File: config.mk
export PLATFORM = asap7
export DESIGN_NAME = ativ1
export DESIGN_NICKNAME = d
export VERILOG_FILES = /design/src/rtl/ativ1.sv
export SDC_FILE = /design/constraint.sdc
export NUM_CORES = 1
export LEC_CHECK = 0
export BUFFER_PORTS_ARGS = -buffer_cell BUFx4_ASAP7_75t_R
export CAP_MARGIN = 25
export CORE_AREA = 0.8 0.8 4.9 5.1
export CORNER = TC
export CTS_BUF_LIST = BUFx8_ASAP7_75t_R
export DETAILED_ROUTE_END_ITERATION = 8
export DIE_AREA = 0 0 5.7 5.9
export PLACE_DENSITY = 0.32
export SYNTH_ARGS = -nofsm -noshare
export SYNTH_HDL_FRONTEND = slang
export SYNTH_SLANG_ARGS = --single-unit
export TNS_END_PERCENT = 5
File: constraint.sdc
# times in ps, capacitances in fF
create_clock -name clk -period 127 [get_ports clk]
set_clock_uncertainty 5 [all_clocks]
set_input_delay 6.35 -clock clk [delete_from_list [all_inputs] [get_ports clk]]
set_output_delay 6.35 -clock clk [all_outputs]
set_load 5 [all_outputs]
File: src/rtl/ativ1.sv
// Unsigned 2x2 array multiplier with a registered 4-bit product.
// The product is built from AND partial products and two half adders, then registered.
module ativ1 (
  input  logic       clk,
  input  logic       rst_n,
  input  logic [1:0] A,
  input  logic [1:0] B,
  output logic [3:0] Y1
);

  localparam int unsigned OpW   = 2;
  localparam int unsigned ProdW = 4;

  logic [OpW-1:0]   a_c;
  logic [OpW-1:0]   b_c;
  logic             p00_c;
  logic             p01_c;
  logic             p10_c;
  logic             p11_c;
  logic             c1_c;
  logic [ProdW-1:0] prod_d;
  logic [ProdW-1:0] y1_q;

  assign a_c = A;
  assign b_c = B;

  // Partial products, then half adders ripple the middle-column carry upward
  always_comb begin
    p00_c     = a_c[0] & b_c[0];
    p01_c     = a_c[0] & b_c[1];
    p10_c     = a_c[1] & b_c[0];
    p11_c     = a_c[1] & b_c[1];
    c1_c      = p01_c & p10_c;
    prod_d    = '0;
    prod_d[0] = p00_c;
    prod_d[1] = p01_c ^ p10_c;
    prod_d[2] = p11_c ^ c1_c;
    prod_d[3] = p11_c & c1_c;
  end

  always_ff @(posedge clk or negedge rst_n) begin
    if (!rst_n) begin
      y1_q <= '0;
    end else begin
      y1_q <= prod_d;
    end
  end

  assign Y1 = y1_q;

endmodule

==> results.sh, run 1 <==
export IMPL_syn_to_final_growth_pct=129
export IMPL_seqPwrFrac_pct=19.1
export IMPL_yosysWarnings=1
export IMPL_clock_sinks=4
export IMPL_path_delay_family="flip-flops"
export IMPL_ys_seq_area_share_pct=60.8
export IMPL_drt_iter0_markers=0
export IMPL_synth_seq_cells=4
export IMPL_syn_area_um2=2.49
export IMPL_clockRootBuffer="BUFx8"
export IMPL_route_vias_total=199
export IMPL_io_pins=10
export IMPL_comb_power_share_pct=17.2
export IMPL_startpoint_type="register"
export IMPL_cp_data_required_time_ps=116
export IMPL_clk_pin_slew_ps=9
export IMPL_placed_area_um2=4.42
export IMPL_drc=0
export IMPL_slew_headroom_pct=93.7
export IMPL_max_cap_violations=0
export IMPL_cpPeakStageDelay_ps=53
export IMPL_max_freq_mhz=7180
export IMPL_synth_area_top_cells="DFFASRHQNx1 61%, INVx1 7.0%, NAND2x1 7.0%"
export IMPL_vias_per_cell=2.88
export IMPL_p_sw_share_pct=18.5
export IMPL_violations="negative setup slack"
export IMPL_synth_area_per_cell_um2=0.156
export IMPL_overflow=0
export IMPL_cts_path_max_buffers=2
export IMPL_critPathCaptureType="primary output"
export IMPL_internal_power_mw=0.122
export IMPL_drive_gt1_share_pct=61.5
export IMPL_die_w_um=5.70
export IMPL_grt_pass1_vias=210
export IMPL_peakVddDrop_uv=5540
export IMPL_p_leak_nw=4.49
export IMPL_drt_first_pass_iters=1
export IMPL_largest_reg_flops=4
export IMPL_hold_class="input pin to async pin"
export IMPL_min_period_ps=139
export IMPL_place_congestion=0.458
export IMPL_row_count=15
export IMPL_final_hold_violation_count=0
export IMPL_htree_levels=1
export IMPL_final_cell_mix="8 x BUFx2, 5 x BUFx4"
export IMPL_netlist_instances=16
export IMPL_num_fill_cells=86
export IMPL_io_buffers=9
export IMPL_cp_data_arrival_time_ps=128
export IMPL_crit_type="register to primary output"
export IMPL_rsz0062_at_grt="yes"
export IMPL_final_area_um2=5.70
export IMPL_crit_start="Y1[3]$_DFF_PN0_"
export IMPL_setup_ws_ps=-12.3
export IMPL_coreArea_um2=16.4
export IMPL_tightest_slew_ps=20.1
export IMPL_synth_area_leader_cell="DFFASRHQNx1"
export IMPL_crit_fanout=1
export IMPL_cts_buffers=3
export IMPL_grt_pass1_wl_um=75
export IMPL_die_area_um2=33.6
export IMPL_setup_violations_final=4
export IMPL_synth_cell_types=9
export IMPL_synth_top_area_share_pct=60.8
export IMPL_switching_power_mw=0.0277
export IMPL_ant_nets=0
export IMPL_routedWlPerCell_um=0.536
export IMPL_track_usage_pct=1.95
export IMPL_cts_setup_buffers=0
export IMPL_dp_hpwl_um=32.9
export IMPL_num_nets_final=47
export IMPL_crit_chain="INVx1, BUFx6f"
export IMPL_power_mw=0.150
export IMPL_clkPwrFrac_pct=63.6
export IMPL_status="complete, but fails checks"
export IMPL_crit_buf_inv=2
export IMPL_cts_tree="done"
export IMPL_drt_wl_total_um=37
export IMPL_die_y_um=5.90
export IMPL_cp_slowest_cell="DFFASRHQNx1"
export IMPL_final_common_cell="BUFx2"
export IMPL_slew_violations=0
export IMPL_initial_core_util_pct=15.2
export IMPL_timing_final_crit_share_pct=110
export IMPL_grt_max_degree=5
export IMPL_p_per_area_mw_per_mm2=26300
export IMPL_diodes=0
synth_stat cells:
cell type / instances
AND2x2: 1
AND2x4: 1
AND3x2: 1
DFFASRHQNx1: 4
INVx1: 4
NAND2x1: 2
NOR2x1: 1
TIEHIx1: 1
XNOR2x2: 1
path summary, 6_finish.rpt:
check                                  end  slack (ps)  depth (start not counted)
setup / recovery                     Y1[3]         -12                          2
hold / removal             Y1[1]$_DFF_PN0_           6                          4
max in group asynchronous  Y1[2]$_DFF_PN0_          97                          4
min in group clk           Y1[2]$_DFF_PN0_           8                          4
metrics by stage:
stage	hold slack, ps	std cells	setup WS (ps)	utilization, %	setup TNS (ps)
after floorplan	-19.8	19	36.3	-	0
after global placement	0.319	58	24.8	26.9	0
after detailed placement	0.185	58	24.7	26.9	0
after CTS	6.29	69	-12.6	34.8	-50.4
after global routing	9.31	69	-16.4	34.8	-61.6
final	6.39	69	-12.3	34.8	-49.0
power by group through the flow:
| stage | combinational [mW] | sequential, mW | clock (mW) |
|---|---|---|---|
| after CTS | 0.0260 | 0.0286 | 0.0963 |
| after detailed placement | 0.0201 | 0.0290 | 0 |
| after global placement | 0.0200 | 0.0290 | 0 |
| after floorplan | 0.0100 | 0.0290 | 0 |
| after global routing | 0.0272 | 0.0287 | 0.0990 |
| final | 0.0258 | 0.0286 | 0.0953 |
timing repair:
| item | in CTS | in global routing |
|---|---|---|
| hold buffers | 8 | 0 |
| endpoints found under the setup margin | 4 | 4 |
| resized for setup | 8 | 0 |
| hold endpoints to repair | 7 | 0 |
layout make-up:
class	instances	area (µm²)	area share [%]
Tap cell	30	0.875	15.3
Timing Repair Buffer	17	1.68	29.4
Multi-Input combinational cell	7	0.758	13.3
Tie cell	4	0.175	3.07
Sequential cell	4	1.52	26.6
Inverter	4	0.175	3.07
Clock buffer	3	0.525	9.21
layer usage:
layer	track usage [%]	routed length (µm)
M7	0	0
M6	0	0
M5	3.15	4
M4	0.862	4
M3	3.06	15
M2	2.93	13
logic make-up (layout without fill, tap and decap cells):
kind of cell / Yosys count / in the layout / share of synthesized area [%]
simple gates: 6 / 6 / 24.0
flops: 4 / 4 / 60.8
buf+inv: 4 / 24 / 7.02
other cells: 1 / 4 / 1.75
xor+xnor: 1 / 1 / 6.43
No activity file was read; power rests on OpenSTA's default activity.
==> run 2, diff against run 1 <==
==> constraint.sdc (replaced) <==
# times in ps, capacitances in fF
create_clock -name clk -period 150 [get_ports clk]
set_clock_uncertainty 5 [all_clocks]
set_input_delay 7.5 -clock clk [delete_from_list [all_inputs] [get_ports clk]]
set_output_delay 7.5 -clock clk [all_outputs]
set_load 5 [all_outputs]
==> run 2 against run 1 <==
  * The flow now finishes without violations
  * Flip-flop and latch count unchanged
  * Critical path depth unchanged
  * Sequential share of layout area increased by 0.77 points
  * Worst setup slack improved by 17 ps
  * Clock power decreased by 15%
  * First-iteration DRC count increased by 1
  * Power decreased by 16%
  * Largest power group unchanged
  * Highest routed layer unchanged
==> results.sh, run 2 (synthesis gave the netlist of run 1 again) <==
export IMPL_status="finished clean"
export IMPL_clk_pin_slew_ps=9
export IMPL_setup_violations_final=0
export IMPL_die_y_um=5.90
export IMPL_max_cap_violations=0
export IMPL_drive_gt1_share_pct=61.5
export IMPL_drt_first_pass_iters=2
export IMPL_dp_hpwl_um=32.1
export IMPL_crit_fanout=1
export IMPL_initial_core_util_pct=15.2
export IMPL_instances_no_fill=69
export IMPL_cp_data_required_time_ps=138
export IMPL_drc=0
export IMPL_die_w_um=5.70
export IMPL_ant_nets=0
export IMPL_peakVddDrop_uv=4730
export IMPL_grt_max_degree=5
export IMPL_startpoint_type="register"
export IMPL_placed_area_um2=4.42
export IMPL_row_count=15
export IMPL_setup_tns_ps=0
export IMPL_drt_iter0_markers=1
export IMPL_io_pins=10
export IMPL_diodes=0
export IMPL_max_freq_mhz=6880
export IMPL_cp_data_arrival_time_ps=133
export IMPL_syn_to_final_growth_pct=122
export IMPL_hold_class="input pin to async pin"
export IMPL_cts_tree="done"
export IMPL_overflow=0
export IMPL_coreArea_um2=16.4
export IMPL_final_hold_violation_count=0
export IMPL_route_vias_total=182
export IMPL_htree_levels=1
export IMPL_routedWlPerCell_um=0.522
export IMPL_final_cell_mix="8 x BUFx2, 8 x BUFx4, 4 x DFFASRHQNx1, 4 x TIEHIx1, 4 x INVx1"
export IMPL_grt_pass1_wl_um=71
export IMPL_min_period_ps=145
export IMPL_largest_reg_flops=4
export IMPL_clockRootBuffer="BUFx8"
export IMPL_place_congestion=0.458
export IMPL_p_leak_nw=4.04
export IMPL_grt_pass1_vias=210
export IMPL_rsz0062_at_grt="no"
export IMPL_crit_type="register to primary output"
export IMPL_drt_wl_total_um=36
export IMPL_dp_cells=58
export IMPL_clock_sinks=4
export IMPL_fin_util_pct=33.8
export IMPL_io_buffers=9
export IMPL_final_area_um2=5.54
export IMPL_die_area_um2=33.6
export IMPL_vias_per_cell=2.64
export IMPL_timing_final_crit_share_pct=97.0
export IMPL_track_usage_pct=1.84
export IMPL_cts_buffers=3
export IMPL_critPathCaptureType="primary output"
export IMPL_num_nets_final=47
export IMPL_p_per_area_mw_per_mm2=22600
export IMPL_cts_path_max_buffers=2
export IMPL_slew_violations=0
export IMPL_tightest_slew_ps=20.1
export IMPL_hold_slack_ps=7.05
export IMPL_slew_headroom_pct=93.7
[run 2: cell count changes in the layout (fill, tap and decap cells not counted)]
cell and change:
BUFx4f +1, BUFx4 +3, BUFx6f -4
[run 2: through the flow]
step | setup WS [ps] | total power, mW
6_report | 4.57 | 0.125
5_1_grt | 0.947 | 0.129
4_1_cts | 3.59 | 0.126
3_5_place_dp | 46.7 | 0.0415
3_3_place_gp | 46.7 | 0.0415
2_1_floorplan | 58.1 | 0.0330
[run 2: worst max path at each step]
stage | startpoint | to | slack, ps | cells past startpoint
global placement | B[1] | Y1[1]$_DFF_PN0_ | 47 | 3
floorplan | Y1[0]$_DFF_PN0_ | Y1[0] | 58 | 1
finish | Y1[2]$_DFF_PN0_ | Y1[2] | 5 | 2
detailed placement | B[1] | Y1[1]$_DFF_PN0_ | 47 | 3
CTS | Y1[0]$_DFF_PN0_ | Y1[0] | 4 | 2
global route | Y1[3]$_DFF_PN0_ | Y1[3] | 0.9 | 2
[run 2: routing by layer]
| layer | up-vias | routed length [µm] | part of all wire [%] | global-route usage [%] |
|---|---|---|---|---|
| M5 | 0 | 3 | 8.3 | 2.76 |
| M1 | 86 | - | - | - |
| M3 | 13 | 14 | 39 | 2.76 |
| M6 | 0 | 0 | 0 | 0 |
| M7 | - | 0 | 0 | 0 |
| M4 | 3 | 5 | 14 | 1.11 |
| M2 | 80 | 12 | 33 | 2.83 |
[run 2: power by group]
part / leakage (nW) / switching [mW] / internal, mW
Combinational: 2.69 / 0.00894 / 0.0111
Sequential: 0.635 / 0.000469 / 0.0238
Clock: 0.716 / 0.0137 / 0.0671
[run 2: what timing repair did]
item                                   4_1_cts  5_1_grt
setup endpoints to repair                    0        1
hold buffers                                 8        0
gates resized for setup                      0        1
endpoints found under the hold margin        7        0
setup buffers                                0        0
[run 2: final cells by class]
| type | count | area, µm² |
|---|---|---|
| inverters | 4 | 0.175 |
| multi-input cells | 7 | 0.758 |
| clock buffers | 3 | 0.525 |
| fillers | 80 | 10.9 |
| flip-flops and latches | 4 | 1.52 |
| tie cells | 4 | 0.175 |
| repair buffers | 17 | 1.52 |
| well taps | 30 | 0.875 |
[run 2: critical path, stage by stage, from the launching register on]
cell         delay (ps)
DFFASRHQNx1          53
INVx1                11
BUFx4                29
==> run 3, diff against run 2 <==
==> constraint.sdc (replaced) <==
# times in ps, capacitances in fF
create_clock -name clk -period 180 [get_ports clk]
set_clock_uncertainty 5 [all_clocks]
set_input_delay 9 -clock clk [delete_from_list [all_inputs] [get_ports clk]]
set_output_delay 9 -clock clk [all_outputs]
set_load 5 [all_outputs]
==> run 3 against run 2 <==
  * Clock power is 16% lower
  * Via count increased by 1.6%
  * Power decreased by 16%
  * Critical path depth stayed put
  * Final area down 0.26%
  * Clock-buffer cell count stayed put
  * Sequential power down 17%
  * Flip-flop and latch count unchanged
  * Sequential share of layout area rose by 0.072 points
  * Core utilization fell by 0.089 points
  * Critical endpoint is now Y1[3]
  * Largest power group unchanged
  * Highest routed layer unchanged
==> results.sh, run 3 (synthesis gave the netlist of run 1 again) <==
export IMPL_slew_headroom_pct=93.7
export IMPL_slew_violations=0
export IMPL_switching_power_mw=0.0199
export IMPL_hold_slack_ps=0.858
export IMPL_drive_gt1_share_pct=61.5
export IMPL_crit_type="register to primary output"
export IMPL_overflow=0
export IMPL_p_sw_share_pct=18.9
export IMPL_max_cap_violations=0
export IMPL_internal_power_mw=0.0850
export IMPL_io_buffers=9
export IMPL_routedWlPerCell_um=0.565
export IMPL_crit_start="Y1[3]$_DFF_PN0_"
export IMPL_grt_max_degree=5
export IMPL_min_delay_start="A[0]"
export IMPL_wl_m2_um=13
export IMPL_grt_pass1_vias=229
export IMPL_setup_violations_final=0
export IMPL_p_leak_nw=4.02
export IMPL_coreArea_um2=16.4
export IMPL_vias_per_cell=2.68
export IMPL_route_vias_total=185
export IMPL_crit_fanout=1
export IMPL_startpoint_type="register"
export IMPL_grt_pass1_wl_um=78
export IMPL_cts_resized=0
export IMPL_htree_levels=1
export IMPL_initial_core_util_pct=15.2
export IMPL_status="finished clean"
export IMPL_cp_data_arrival_time_ps=133
export IMPL_clk_pin_slew_ps=9
export IMPL_seqPwrFrac_pct=19.3
export IMPL_diodes=0
export IMPL_cp_data_required_time_ps=166
export IMPL_row_count=15
export IMPL_drt_iter0_markers=2
export IMPL_final_common_cell="BUFx4"
export IMPL_final_hold_violation_count=0
export IMPL_wl_m4_um=5
export IMPL_setup_tns_ps=0
export IMPL_rsz0062_at_grt="no"
export IMPL_io_pins=10
export IMPL_clock_sinks=4
export IMPL_comb_power_share_pct=15.9
export IMPL_cts_path_max_buffers=2
export IMPL_min_period_ps=147
export IMPL_peakVddDrop_uv=3660
export IMPL_largest_reg_flops=4
export IMPL_critPathCaptureType="primary output"
export IMPL_num_fill_cells=86
export IMPL_hold_class="input pin to register"
export IMPL_num_nets_final=47
export IMPL_cts_tree="done"
export IMPL_cts_buffers=3
export IMPL_drt_first_pass_iters=2
export IMPL_top_layer_used="M5"
export IMPL_power_mw=0.105
export IMPL_die_area_um2=33.6
export IMPL_drt_wl_total_um=39
export IMPL_drc=0
export IMPL_p_per_area_mw_per_mm2=19000
export IMPL_timing_final_crit_share_pct=81.7
export IMPL_clockRootBuffer="BUFx8"
export IMPL_dp_hpwl_um=32.4
export IMPL_syn_to_final_growth_pct=122
export IMPL_track_usage_pct=2.06
export IMPL_ant_nets=0
export IMPL_max_freq_mhz=6800
export IMPL_clkPwrFrac_pct=64.8
export IMPL_wl_m3_um=17
export IMPL_die_y_um=5.90
export IMPL_place_congestion=0.458
export IMPL_tightest_slew_ps=20.1
export IMPL_final_cell_mix="9 x BUFx4, 8 x BUFx2, 4 x DFFASRHQNx1, 4 x TIEHIx1, 4 x INVx1"
export IMPL_die_w_um=5.70
-- run 3: cell count changes in the layout (fill, tap and decap cells not counted) --
| cell | previous run | this run |
|---|---|---|
| BUFx4 | 8 | 9 |
| BUFx4f | 1 | 0 |
-- run 3: power by group through the flow --
stage / clock network (mW) / registers, mW / logic (mW)
after CTS: 0.0685 / 0.0202 / 0.0168
after detailed placement: 0 / 0.0205 / 0.0141
after global placement: 0 / 0.0205 / 0.0141
after global routing: 0.0708 / 0.0203 / 0.0176
final: 0.0680 / 0.0202 / 0.0167
after floorplan: 0 / 0.0205 / 0.00707
-- run 3: critical path, stage by stage (launching register included) --
cell and delay (ps):
DFFASRHQNx1 53, INVx1 11, BUFx4 29
-- run 3: layout make-up --
cell class                      count  area, µm²  area share, %
Clock buffer                        3      0.525           9.50
Inverter                            4      0.175           3.17
Multi-Input combinational cell      7      0.758           13.7
Tap cell                           30      0.875           15.8
Tie cell                            4      0.175           3.17
Timing Repair Buffer               17       1.50           27.2
Sequential cell                     4       1.52           27.4
-- run 3: final timing paths --
kind	to	slack, ps	depth (start not counted)
min	Y1[2]$_DFF_PN0_	0.9	3
min in group asynchronous	Y1[1]$_DFF_PN0_	9	4
max in group asynchronous	Y1[2]$_DFF_PN0_	147	4
max	Y1[3]	33	2
-- run 3: repair_timing --
action / in CTS / in global routing
hold buffers: 8 / 0
endpoints found under the hold margin: 7 / 0
setup buffers: 0 / 0
-- run 3: routing by layer --
layer	vias to the layer above	GRT usage, %
M1	86	-
M2	84	2.61
M3	12	3.65
M4	3	1.11
M5	0	3.15
M6	0	0
M7	-	0
-- run 3: metrics by stage --
stage               area, µm²  util, %  setup slack, ps  std cells
global route             5.53     33.7             28.6         69
CTS                      5.53     33.7             32.4         69
floorplan                2.62        -             86.6         19
detailed placement       4.42     26.9             75.0         58
global placement         4.42     26.9             75.1         58
finish                   5.53     33.7             32.9         69
